===== config.mk =====
export PLATFORM = ihp-sg13g2
export DESIGN_NAME = mc_ctrl_fsm
export DESIGN_NICKNAME = d
export VERILOG_FILES = /design/src/rtl/mc_ctrl_fsm.sv
export SDC_FILE = /design/constraint.sdc
export NUM_CORES = 1
export LEC_CHECK = 0
export ABC_AREA = 1
export BUFFER_PORTS_ARGS = -buffer_cell sg13g2_buf_2
export CORE_AREA = 30 30 93 96
export CTS_CLUSTER_DIAMETER = 150
export DETAILED_ROUTE_END_ITERATION = 6
export DIE_AREA = 0 0 123 126
export HOLD_SLACK_MARGIN = 0.06
export PLACE_DENSITY = 0.72
export SKIP_CTS_REPAIR_TIMING = 1
export SLEW_MARGIN = 5
export SYNTH_ARGS = -nofsm -noshare
export SYNTH_HDL_FRONTEND = slang
export SYNTH_SLANG_ARGS = --single-unit

===== constraint.sdc =====
create_clock -name clk -period 1.29 [get_ports clk]
set_clock_uncertainty 0.2 [all_clocks]
set_input_delay 0.258 -clock clk [delete_from_list [all_inputs] [get_ports clk]]
set_output_delay 0.258 -clock clk [all_outputs]
set_load 0.01 [all_outputs]

===== src/rtl/mc_ctrl_fsm.sv =====
// mc_ctrl_fsm: multi-cycle control sequencer for the RV32I-subset core.
// Steps each instruction through FETCH/DECODE/EXEC/MEM/WB, drives the ALU
// and datapath selects, handshakes with memory and traps on bad encodings
// or memory requests that are never acknowledged.
module mc_ctrl_fsm #(
  parameter int TIMEOUT = 16
) (
  input  logic        clk,
  input  logic        rst,
  input  logic [31:0] instr,
  input  logic        EQ,
  input  logic        mem_ack,
  output logic        mem_req,
  output logic        mem_we,
  output logic        mem_addr_src,
  output logic        ir_write,
  output logic        pc_write,
  output logic        pc_src,
  output logic [2:0]  ALUctrl,
  output logic        alu_src_b,
  output logic [2:0]  imm_src,
  output logic        reg_write,
  output logic [1:0]  result_src,
  output logic        retire,
  output logic        illegal,
  output logic        bus_err
);

  localparam logic [2:0] S_FETCH  = 3'd0;
  localparam logic [2:0] S_DECODE = 3'd1;
  localparam logic [2:0] S_EXEC   = 3'd2;
  localparam logic [2:0] S_MEM    = 3'd3;
  localparam logic [2:0] S_WB     = 3'd4;
  localparam logic [2:0] S_TRAP   = 3'd5;

  localparam logic [6:0] OP_R   = 7'b0110011;
  localparam logic [6:0] OP_I   = 7'b0010011;
  localparam logic [6:0] OP_LW  = 7'b0000011;
  localparam logic [6:0] OP_SW  = 7'b0100011;
  localparam logic [6:0] OP_BR  = 7'b1100011;
  localparam logic [6:0] OP_JAL = 7'b1101111;
  localparam logic [6:0] OP_LUI = 7'b0110111;

  localparam int            CW       = $clog2(TIMEOUT) + 1;
  localparam logic [CW-1:0] CNT_LAST = CW'(TIMEOUT - 1);

  logic [2:0]    state_q, state_d;
  logic [CW-1:0] cnt_q, cnt_d;
  logic          illegal_q, illegal_d;
  logic          bus_err_q, bus_err_d;

  logic [6:0] opcode;
  logic [2:0] funct3;
  logic       funct7_b5;
  logic       alu_funct_ok;
  logic [2:0] alu_op;
  logic       is_r, is_i, is_lw, is_sw, is_br, is_jal, is_lui, legal;
  logic       unused_instr_bits;

  assign opcode            = instr[6:0];
  assign funct3            = instr[14:12];
  assign funct7_b5         = instr[30];
  assign unused_instr_bits = ^{instr[31], instr[29:15], instr[11:7]};

  // Map funct3 (and funct7[5] for register ops) onto the ALU operation code
  always_comb begin
    alu_funct_ok = 1'b1;
    alu_op       = 3'b000;
    case (funct3)
      3'b000:  alu_op = (opcode == OP_R && funct7_b5) ? 3'b001 : 3'b000;
      3'b111:  alu_op = 3'b010;
      3'b110:  alu_op = 3'b011;
      3'b010:  alu_op = 3'b101;
      default: alu_funct_ok = 1'b0;
    endcase
  end

  assign is_r   = (opcode == OP_R) && alu_funct_ok;
  assign is_i   = (opcode == OP_I) && alu_funct_ok;
  assign is_lw  = (opcode == OP_LW) && (funct3 == 3'b010);
  assign is_sw  = (opcode == OP_SW) && (funct3 == 3'b010);
  assign is_br  = (opcode == OP_BR) && (funct3[2:1] == 2'b00);
  assign is_jal = (opcode == OP_JAL);
  assign is_lui = (opcode == OP_LUI);
  assign legal  = is_r | is_i | is_lw | is_sw | is_br | is_jal | is_lui;

  // Next-state, timeout and output decode; outputs are forced quiet while rst is high
  always_comb begin
    state_d      = state_q;
    cnt_d        = '0;
    illegal_d    = illegal_q;
    bus_err_d    = bus_err_q;
    mem_req      = 1'b0;
    mem_we       = 1'b0;
    mem_addr_src = 1'b0;
    ir_write     = 1'b0;
    pc_write     = 1'b0;
    pc_src       = 1'b0;
    ALUctrl      = 3'b000;
    alu_src_b    = 1'b0;
    imm_src      = 3'b000;
    reg_write    = 1'b0;
    result_src   = 2'b00;
    retire       = 1'b0;
    illegal      = 1'b0;
    bus_err      = 1'b0;
    case (state_q)
      S_FETCH: begin
        mem_req = 1'b1;
        if (mem_ack) begin
          ir_write = 1'b1;
          state_d  = S_DECODE;
        end else if (cnt_q == CNT_LAST) begin
          state_d   = S_TRAP;
          bus_err_d = 1'b1;
        end else begin
          cnt_d = cnt_q + CW'(1);
        end
      end
      S_DECODE: begin
        if (!legal) begin
          state_d   = S_TRAP;
          illegal_d = 1'b1;
        end else if (is_jal) begin
          imm_src    = 3'b011;
          reg_write  = 1'b1;
          result_src = 2'b10;
          pc_write   = 1'b1;
          pc_src     = 1'b1;
          retire     = 1'b1;
          state_d    = S_FETCH;
        end else if (is_lui) begin
          imm_src    = 3'b100;
          reg_write  = 1'b1;
          result_src = 2'b11;
          pc_write   = 1'b1;
          retire     = 1'b1;
          state_d    = S_FETCH;
        end else begin
          state_d = S_EXEC;
        end
      end
      S_EXEC: begin
        if (is_br) begin
          ALUctrl  = 3'b001;
          imm_src  = 3'b010;
          pc_write = 1'b1;
          pc_src   = EQ ^ funct3[0];
          retire   = 1'b1;
          state_d  = S_FETCH;
        end else if (is_lw || is_sw) begin
          alu_src_b = 1'b1;
          imm_src   = is_sw ? 3'b001 : 3'b000;
          state_d   = S_MEM;
        end else if (is_i) begin
          ALUctrl   = alu_op;
          alu_src_b = 1'b1;
          state_d   = S_WB;
        end else begin
          ALUctrl = alu_op;
          state_d = S_WB;
        end
      end
      S_MEM: begin
        mem_req      = 1'b1;
        mem_addr_src = 1'b1;
        mem_we       = is_sw;
        if (mem_ack) begin
          if (is_sw) begin
            pc_write = 1'b1;
            retire   = 1'b1;
            state_d  = S_FETCH;
          end else begin
            state_d = S_WB;
          end
        end else if (cnt_q == CNT_LAST) begin
          state_d   = S_TRAP;
          bus_err_d = 1'b1;
        end else begin
          cnt_d = cnt_q + CW'(1);
        end
      end
      S_WB: begin
        reg_write  = 1'b1;
        result_src = is_lw ? 2'b01 : 2'b00;
        pc_write   = 1'b1;
        retire     = 1'b1;
        state_d    = S_FETCH;
      end
      S_TRAP: begin
        illegal = illegal_q;
        bus_err = bus_err_q;
      end
      default: state_d = S_FETCH;
    endcase
    if (rst) begin
      mem_req      = 1'b0;
      mem_we       = 1'b0;
      mem_addr_src = 1'b0;
      ir_write     = 1'b0;
      pc_write     = 1'b0;
      pc_src       = 1'b0;
      ALUctrl      = 3'b000;
      alu_src_b    = 1'b0;
      imm_src      = 3'b000;
      reg_write    = 1'b0;
      result_src   = 2'b00;
      retire       = 1'b0;
      illegal      = 1'b0;
      bus_err      = 1'b0;
    end
  end

  // State, timeout counter and sticky trap cause registers
  always_ff @(posedge clk) begin
    if (rst) begin
      state_q   <= S_FETCH;
      cnt_q     <= '0;
      illegal_q <= 1'b0;
      bus_err_q <= 1'b0;
    end else begin
      state_q   <= state_d;
      cnt_q     <= cnt_d;
      illegal_q <= illegal_d;
      bus_err_q <= bus_err_d;
    end
  end

endmodule


==> results of run 1 <==
-- kinds of logic (layout without fill, tap and decap cells) --
group	Yosys count	after routing	synth area share
flops	10	10	0.3093
other cells	1	10	0.004582
buf+inv	29	123	0.1054
compound gates	15	15	0.09503
simple gates	92	92	0.4857
-- report_power, final --
part           internal (mW)  switching (mW)  total (mW)
combinational          0.105           0.116       0.220
clock                 0.0549          0.0650       0.120
sequential             0.445          0.0115       0.457
total                  0.605           0.192       0.797
-- flip-flops by register name, summed over array words and instances (netlist names) --
name and count:
state_q 3, cnt_q 5, illegal_q 1, bus_err_q 1
-- layout make-up --
cell class                 instances  area [um2]
timing repair buffer              92       883.6
fill                             221        1274
tie                               10       72.58
sequential                        10       495.3
clock buffer                       4       34.47
multi-input combinational        107        1056
inverter                          27       194.1
-- routing by layer --
layer   vias up  global-route usage  wire length, um
Metal3       30             0.05808             1965
Metal4        0                   0              123
Metal2      581              0.1007             2865
Metal5        -                   0                0
Metal1      662                   -                -
-- worst max-delay path by stage --
stage	from	to	slack [ns]	depth (start not counted)
2_1_floorplan	state_q[2]	retire	-0.06	7
3_3_place_gp	instr[2]	pc_src	-0.17	9
3_5_place_dp	instr[2]	pc_src	-0.20	9
4_1_cts	state_q[1]	pc_src	-0.26	7
5_1_grt	instr[1]	ALUctrl[0]	-0.31	8
6_report	instr[1]	ALUctrl[0]	-0.22	8
-- cell usage after synthesis (all sizes together) --
library cell	instances
nor2b	7
dfrbpq	10
nor2	25
a22oi	2
a21oi	8
nor3	15
buf	2
nand2	31
tiehi	1
and3	1
o21ai	5
nand3	11
nand2b	2
inv	27
-- through the flow --
stage	std cells	power (mW)	utilization	cell area (um2)
floorplan	156	0.5462	-	1704
global placement	227	0.6108	0.5688	2281
detailed placement	227	0.6191	0.5688	2281
CTS	231	0.7351	0.5774	2315
global route	250	0.8311	0.6824	2736
finish	250	0.7968	0.6824	2736
==> metrics.txt, run 1 <==
Syn Area/Cell 10.78 um2; GRT Util Overall 0.03834; Buf/Inv on CP 2; cell taking the most area after synthesis dfrbpq_1; number of global-route vias before repair 1,140; H-tree level count 1; crit path cell chain buf_2 > nand2_2 > nor2_2 > nand2_2 > o21ai_1 > nand3_1 > o21ai_1 > buf_2; Synth area leaders dfrbpq_1 (31%), nand2_1 (13%), nor2_1 (11%); via/cell ratio 5.092; Worst Reg2Reg Path Length in Cells 12; Final Routed Wirelength 4954 um; Remaining DRCs 0; setup slack after placement -0.2008 ns; Die Height 126 um; DR WL/cell 19.82 um; flop2flop setup slack -0.02 ns; Synth cell types 20; # IOs 55; Hold Path Depth 1; Starting Density 0.3950; Hold EP cnt_q[0]; PwrDens 291.2 nW/um2; Arr. time, crit path 1.05 ns; Relative slew margins 0.9309; Setup WS post-layout -0.2196 ns; Synth Register Bits 10; total negative slack -2.410 ns; mapped cell area 1584 um2; Mapped Cells 147; Final min period 1.510 ns; worst-margin pin slew 0.1733 ns; Clk pin slew, worst setup/hold paths 0.06 ns; Slew Limit Fails 0; post-DP HPWL 3851 um; fin nets 287; Final setup viols 21; YS warnings 1; Root Buffer buf_2; VDD IR max 0.005066 V; WP data required 0.83 ns; failing checks setup timing; run status finished, violations left; Slowest-stage cell, CP o21ai_1; DRT iter0 DRCs 113; fraction of layout cells with a size suffix above 1 0.4120; maximum fanout along the worst path 4; CTS sink count 10; CP Class in2out; well-tap cell count 0; Max Cap Viol 0; die area 15,500 um2; commonest non-fill, non-tap cell in the layout buf_1; largest net degree at the start of global routing 8; FF-to-FF Start state_q[2]; startpoint types input pin; Rows 17; endpoint class of the critical path output port; grt ovf 0; Tcrit/Tclk final 1.170; most frequent cells in the layout buf_1 (49), buf_2 (37), nand2_2 (16); area grow syn2layout 72.74%; I/O Buffers 33; Clock Latency Late Sink 0.16 ns; initial antenna violation count 0; CTS buffer count 3; GP Congestion 0.5560; leakage 97.03 nW; CTS tree done; routed vias 1,273; Seq/Total Area, Yosys 0.3093; Die X 123 um; CORE AREA 4010 um2; hold_sp cnt_q[0]; Detailed Routing Iterations Pass 1 4; first-pass GRT wire length 6912 um; FF-to-FF End state_q[2]; RSZ-0062 raised after global routing yes; max-fanout violation count 0; slowest stage delay, CP 0.13 ns; HP Class reg2reg; Hold Fails Final Rpt 0; CP top delay family simple AND/OR/NAND/NOR gates; ANT nets after route 0; Max Freq 662.4 MHz; Synth top area share 0.3093; CTS Buffer Depth 2; Antenna diodes 0; Hold Slack 0.08430 ns
No activity file was read; power rests on OpenSTA's default activity.
==> run 2, diff against run 1 <==
--- a/config.mk
+++ b/config.mk
@@ -5,14 +5,14 @@
 export SDC_FILE = /design/constraint.sdc
 export NUM_CORES = 1
 export LEC_CHECK = 0
-export ABC_AREA = 1
 export BUFFER_PORTS_ARGS = -buffer_cell sg13g2_buf_2
-export CORE_AREA = 30 30 93 96
+export CORE_MARGIN = 30
+export CORE_UTILIZATION = 45
 export CTS_CLUSTER_DIAMETER = 150
 export DETAILED_ROUTE_END_ITERATION = 6
-export DIE_AREA = 0 0 123 126
+export GPL_ROUTABILITY_DRIVEN = 0
 export HOLD_SLACK_MARGIN = 0.06
-export PLACE_DENSITY = 0.72
+export PLACE_DENSITY = 0.77
 export SKIP_CTS_REPAIR_TIMING = 1
 export SLEW_MARGIN = 5
 export SYNTH_ARGS = -nofsm -noshare
==> metrics.txt, run 2 <==
run status finished, violations left; failing checks setup timing; Root Buffer buf_2; # IOs 55; endpoint class of the critical path output port; Relative slew margins 0.9273; post-DP HPWL 4267 um; Hold Slack 0.09966 ns; H-tree level count 1; Die X 122.1 um; DR WL/cell 24.89 um; initial antenna violation count 0; Slowest-stage cell, CP dfrbpq_2; Reg with most FFs cnt_q; max reg flops 5; cell taking the most area after synthesis dfrbpq_1; hold_sp illegal_q; most used cell along the critical path buf_2; leakage 77.71 nW; Hold Fails Final Rpt 0; VDD IR max 0.004735 V; most frequent cells in the layout buf_2 (48), buf_1 (46), o21ai_1 (12); WP data required 0.83 ns; Tcrit/Tclk final 1.248; Max Cap Viol 0; YS warnings 1; Final setup viols 22; Seq/Total Area, Yosys 0.2821; number of global-route vias before repair 1,250; Starting Density 0.4673; FF-to-FF Start state_q[1]; area grow syn2layout 66.14%; Clk pin slew, worst setup/hold paths 0.06 ns; Remaining DRCs 0; PwrDens 301.7 nW/um2; Antenna diodes 0; Mapped Cells 140; Max Freq 621.3 MHz; most numerous cell in the Yosys netlist nor2_1; Regs by FF count cnt_q (5), state_q (3); DRT iter0 DRCs 114; CTS sink count 10; CTS Buffer Depth 2; flop2flop setup slack -0.03 ns; fin nets 285; well-tap cell count 0; I/O Buffers 33; slowest stage delay, CP 0.21 ns; worst-margin pin slew 0.1822 ns; Slew Limit Fails 0; CTS tree done; commonest non-fill, non-tap cell in the layout buf_2; DR WL Metal4 734 um; CORE AREA 3716 um2; Final min period 1.610 ns; Clock Latency Late Sink 0.16 ns; Metal2 WL 2933 um; via/cell ratio 5.874; maximum fanout along the worst path 4; Syn Area/Cell 12.40 um2; Synth area leaders dfrbpq_1 (28%), nor2_1 (6.7%), o21ai_1 (6.3%); Synth Flop Type dfrbpq_1; Worst Reg2Reg Path Length in Cells 7; Synth Register Bits 10; FF-to-FF End state_q[2]; GRT Util Overall 0.04543; Hold EP illegal_q; largest net degree at the start of global routing 8; final core occ 0.7764; HP Class reg2reg; fraction of layout cells with a size suffix above 1 0.3522; startpoint types flip-flop; CP Class reg2out; Detailed Routing Iterations Pass 1 4; die area 14,910 um2; Hold Path Depth 2; Commonest cells post-synth nor2_1 (16), nand2_1 (14), o21ai_1 (12), dfrbpq_1 (10), nand2b_1 (10); CTS buffer count 3; Die Height 122.1 um; Setup WS post-layout -0.3197 ns; Arr. time, crit path 1.15 ns; Rows 16; mapped cell area 1736 um2; first-pass GRT wire length 7466 um; Synth cell types 32; ANT nets after route 0; max-fanout violation count 0; RSZ-0062 raised after global routing yes; grt ovf 0; crit path cell chain nor2_2 > nor2b_2 > nand4_1 > buf_2 > buf_2 > o21ai_1 > buf_2; Detail Route Metal3 WL 2479 um; routed vias 1,451; Final Routed Wirelength 6147 um; total negative slack -3.687 ns; Synth top area share 0.2821
## run 2: changes by cell type after synthesis, sizes merged, moves of 5 or more
cell    change
nand2b      +8
or2         +5
o21ai       +7
nor2        -8
nand2      -16
inv        -18
and2        +5
nor3        -8
nand3       -8
## run 2: area by class of cell
| type | instances | area [um2] |
|---|---|---|
| tie | 10 | 72.58 |
| inverter | 9 | 50.80 |
| timing repair buffer | 99 | 996.1 |
| sequential | 10 | 495.3 |
| multi-input combinational | 116 | 1243 |
| clock buffer | 3 | 27.22 |
| fill | 155 | 831.0 |
## run 2: worst max-delay path by stage
stage	slack [ns]	startpoint	cells after the start	to
after detailed placement	-0.30	instr[2]	7	pc_write
after CTS	-0.31	instr[2]	7	pc_write
final	-0.32	state_q[2]	7	ALUctrl[0]
after floorplan	-0.21	instr[2]	6	retire
after global routing	-0.38	state_q[2]	7	retire
after global placement	-0.28	instr[6]	7	retire
## run 2: routing by layer
| metal | vias up | part of all wire | global-route usage |
|---|---|---|---|
| Metal5 | - | 0 | 0 |
| Metal4 | 0 | 0.12 | 0.002899 |
| Metal3 | 110 | 0.40 | 0.07023 |
| Metal2 | 650 | 0.48 | 0.1140 |
| Metal1 | 691 | - | - |
## run 2: report_power, final
| part | internal, mW | switching, mW |
|---|---|---|
| combinational | 0.142 | 0.147 |
| clock | 0.0463 | 0.0652 |
| sequential | 0.454 | 0.0159 |
| total | 0.642 | 0.228 |
## run 2: logic make-up (layout without fill, tap and decap cells)
group                  after synthesis  count (layout)  synth area share
AO/OA/AOI/OAI                       24              24            0.1389
XOR/XNOR                             5               5           0.04180
buffers and inverters               13             111           0.06479
flip-flops                          10              10            0.2821
other                                1              10          0.004180
AND/OR/NAND/NOR                     87              87            0.4681
## run 2: worst max-delay path: cells and delay by family (launching register included)
kind | cells | cell delay [ns]
flip-flops | 1 | 0.21
buffers and inverters | 3 | 0.33
AO/OA/AOI/OAI | 1 | 0.05
AND/OR/NAND/NOR | 3 | 0.40
## run 2: through the flow
stage | setup WS [ns] | instances | instance area, um2 | power [mW]
after floorplan | -0.2149 | 149 | 1805 | 0.6024
after global placement | -0.2836 | 231 | 2437 | 0.6853
after detailed placement | -0.3044 | 231 | 2437 | 0.6921
after CTS | -0.3074 | 234 | 2464 | 0.7976
after global routing | -0.3816 | 247 | 2885 | 0.9054
final | -0.3197 | 247 | 2885 | 0.8705
==> run 3, diff against run 2 <==
--- a/config.mk
+++ b/config.mk
@@ -5,14 +5,14 @@
 export SDC_FILE = /design/constraint.sdc
 export NUM_CORES = 1
 export LEC_CHECK = 0
-export BUFFER_PORTS_ARGS = -buffer_cell sg13g2_buf_2
 export CORE_MARGIN = 30
 export CORE_UTILIZATION = 45
+export CTS_BUF_LIST = sg13g2_buf_2
 export CTS_CLUSTER_DIAMETER = 150
 export DETAILED_ROUTE_END_ITERATION = 6
+export DONT_BUFFER_PORTS = 1
 export GPL_ROUTABILITY_DRIVEN = 0
 export HOLD_SLACK_MARGIN = 0.06
-export PLACE_DENSITY = 0.77
 export SKIP_CTS_REPAIR_TIMING = 1
 export SLEW_MARGIN = 5
 export SYNTH_ARGS = -nofsm -noshare
==> metrics.txt, run 3 (synthesized netlist as in run 2, its figures left out) <==
Max Cap Viol 0; Detail Route Metal3 WL 2070 um; ANT nets after route 0; storage element area 495.3 um2; failing checks setup timing; largest net degree at the start of global routing 10; RSZ-0062 raised after global routing yes; hold_sp illegal_q; Worst Setup SP instr[2]; fin nets 230; Max Freq 680.9 MHz; setup slack after placement -0.1977 ns; Multi-input gate area 1214 um2; well-tap cell count 0; die area 14,910 um2; Final min period 1.469 ns; Rows 16; cell count after placement 184; Worst Reg2Reg Path Length in Cells 7; CTS buffer count 3; Regs by FF count cnt_q (5), state_q (3); # IOs 55; DR WL/cell 24.80 um; Hold Path Depth 2; Clk pin slew, worst setup/hold paths 0.05 ns; Hold Slack 0.09557 ns; endpoint class of the critical path output port; most frequent cells in the layout buf_1 (27), buf_2 (17), nand2_1 (14); total power 783.8 uW; Final Routed Wirelength 4761 um; Clock Latency Late Sink 0.15 ns; first-pass GRT wire length 6696 um; Slew Limit Fails 0; HP Class reg2reg; H-tree level count 1; fraction of layout cells with a size suffix above 1 0.2396; FF-to-FF End state_q[2]; FF-to-FF Start state_q[1]; initial antenna violation count 0; Relative slew margins 0.9296; run status finished, violations left; CORE AREA 3716 um2; commonest non-fill, non-tap cell in the layout buf_1; number of global-route vias before repair 1,069; Reg with most FFs cnt_q; max reg flops 5; CTS tree done; Setup WS post-layout -0.1787 ns; PwrDens 350.6 nW/um2; grt ovf 0; Final setup viols 18; Hold Fails Final Rpt 0; Die X 122.1 um; Metal2 WL 2589 um; via/cell ratio 5.802; Arr. time, crit path 1.01 ns; post-DP HPWL 3847 um; Final Instance Area 2235 um2; I/O Buffers 0; DR WL Metal4 100 um; routed vias 1,114; Tcrit/Tclk final 1.139; final core occ 0.6016; maximum fanout along the worst path 3; startpoint types input pin; Remaining DRCs 0; non-filler cells, final 192; Fill cells 213; leakage 101.4 nW; Antenna diodes 0; Starting Density 0.4673; area grow syn2layout 28.74%; Detailed Routing Iterations Pass 1 4; Root Buffer buf_2; Die Height 122.1 um; DRT iter0 DRCs 62; placed inst area 2038 um2; total negative slack -2.015 ns; VDD IR max 0.003519 V; Hold EP illegal_q; CP Class in2out; max-fanout violation count 0; flop2flop setup slack 0.04 ns; CTS Buffer Depth 2; GRT Util Overall 0.04143; WP data required 0.83 ns; worst-margin pin slew 0.1766 ns; CTS sink count 10
-- run 3: cell types whose count changed in the layout (fill, tap and decap cells not counted), moves of 3 or more --
| cell | delta |
|---|---|
| nand2_2 | -4 |
| buf_16 | -3 |
| nor3_1 | +3 |
| buf_8 | -4 |
| buf_2 | -31 |
| nor3_2 | -3 |
| buf_1 | -19 |
| nand2_1 | +4 |
-- run 3: where the power goes --
group | internal, mW | switching (mW)
Clock | 0.0462 | 0.0585
Sequential | 0.454 | 0.0163
Combinational | 0.103 | 0.106
-- run 3: worst max path at each step --
stage | cells after the start | endpoint | slack, ns
floorplan | 6 | retire | -0.21
global placement | 5 | imm_src[0] | -0.19
detailed placement | 5 | imm_src[0] | -0.20
CTS | 5 | imm_src[0] | -0.28
global route | 5 | imm_src[0] | -0.26
finish | 5 | imm_src[0] | -0.18
-- run 3: area by class of cell --
type                       count  share of cell area
multi-input combinational    116              0.5430
sequential                    10              0.2216
timing repair buffer          44              0.1688
tie                           10             0.03247
inverter                       9             0.02192
clock buffer                   3             0.01218
-- run 3: routing by layer --
layer / vias up / track usage / share of wire
Metal1: 583 / - / -
Metal2: 501 / 0.1028 / 0.54
Metal3: 30 / 0.06701 / 0.43
Metal4: 0 / 0 / 0.021
Metal5: - / 0 / 0
-- run 3: critical path, cell delays in order --
cell	delay, ns
or2_1	0.13
or4_1	0.18
or4_1	0.19
buf_4	0.10
o21ai_1	0.15
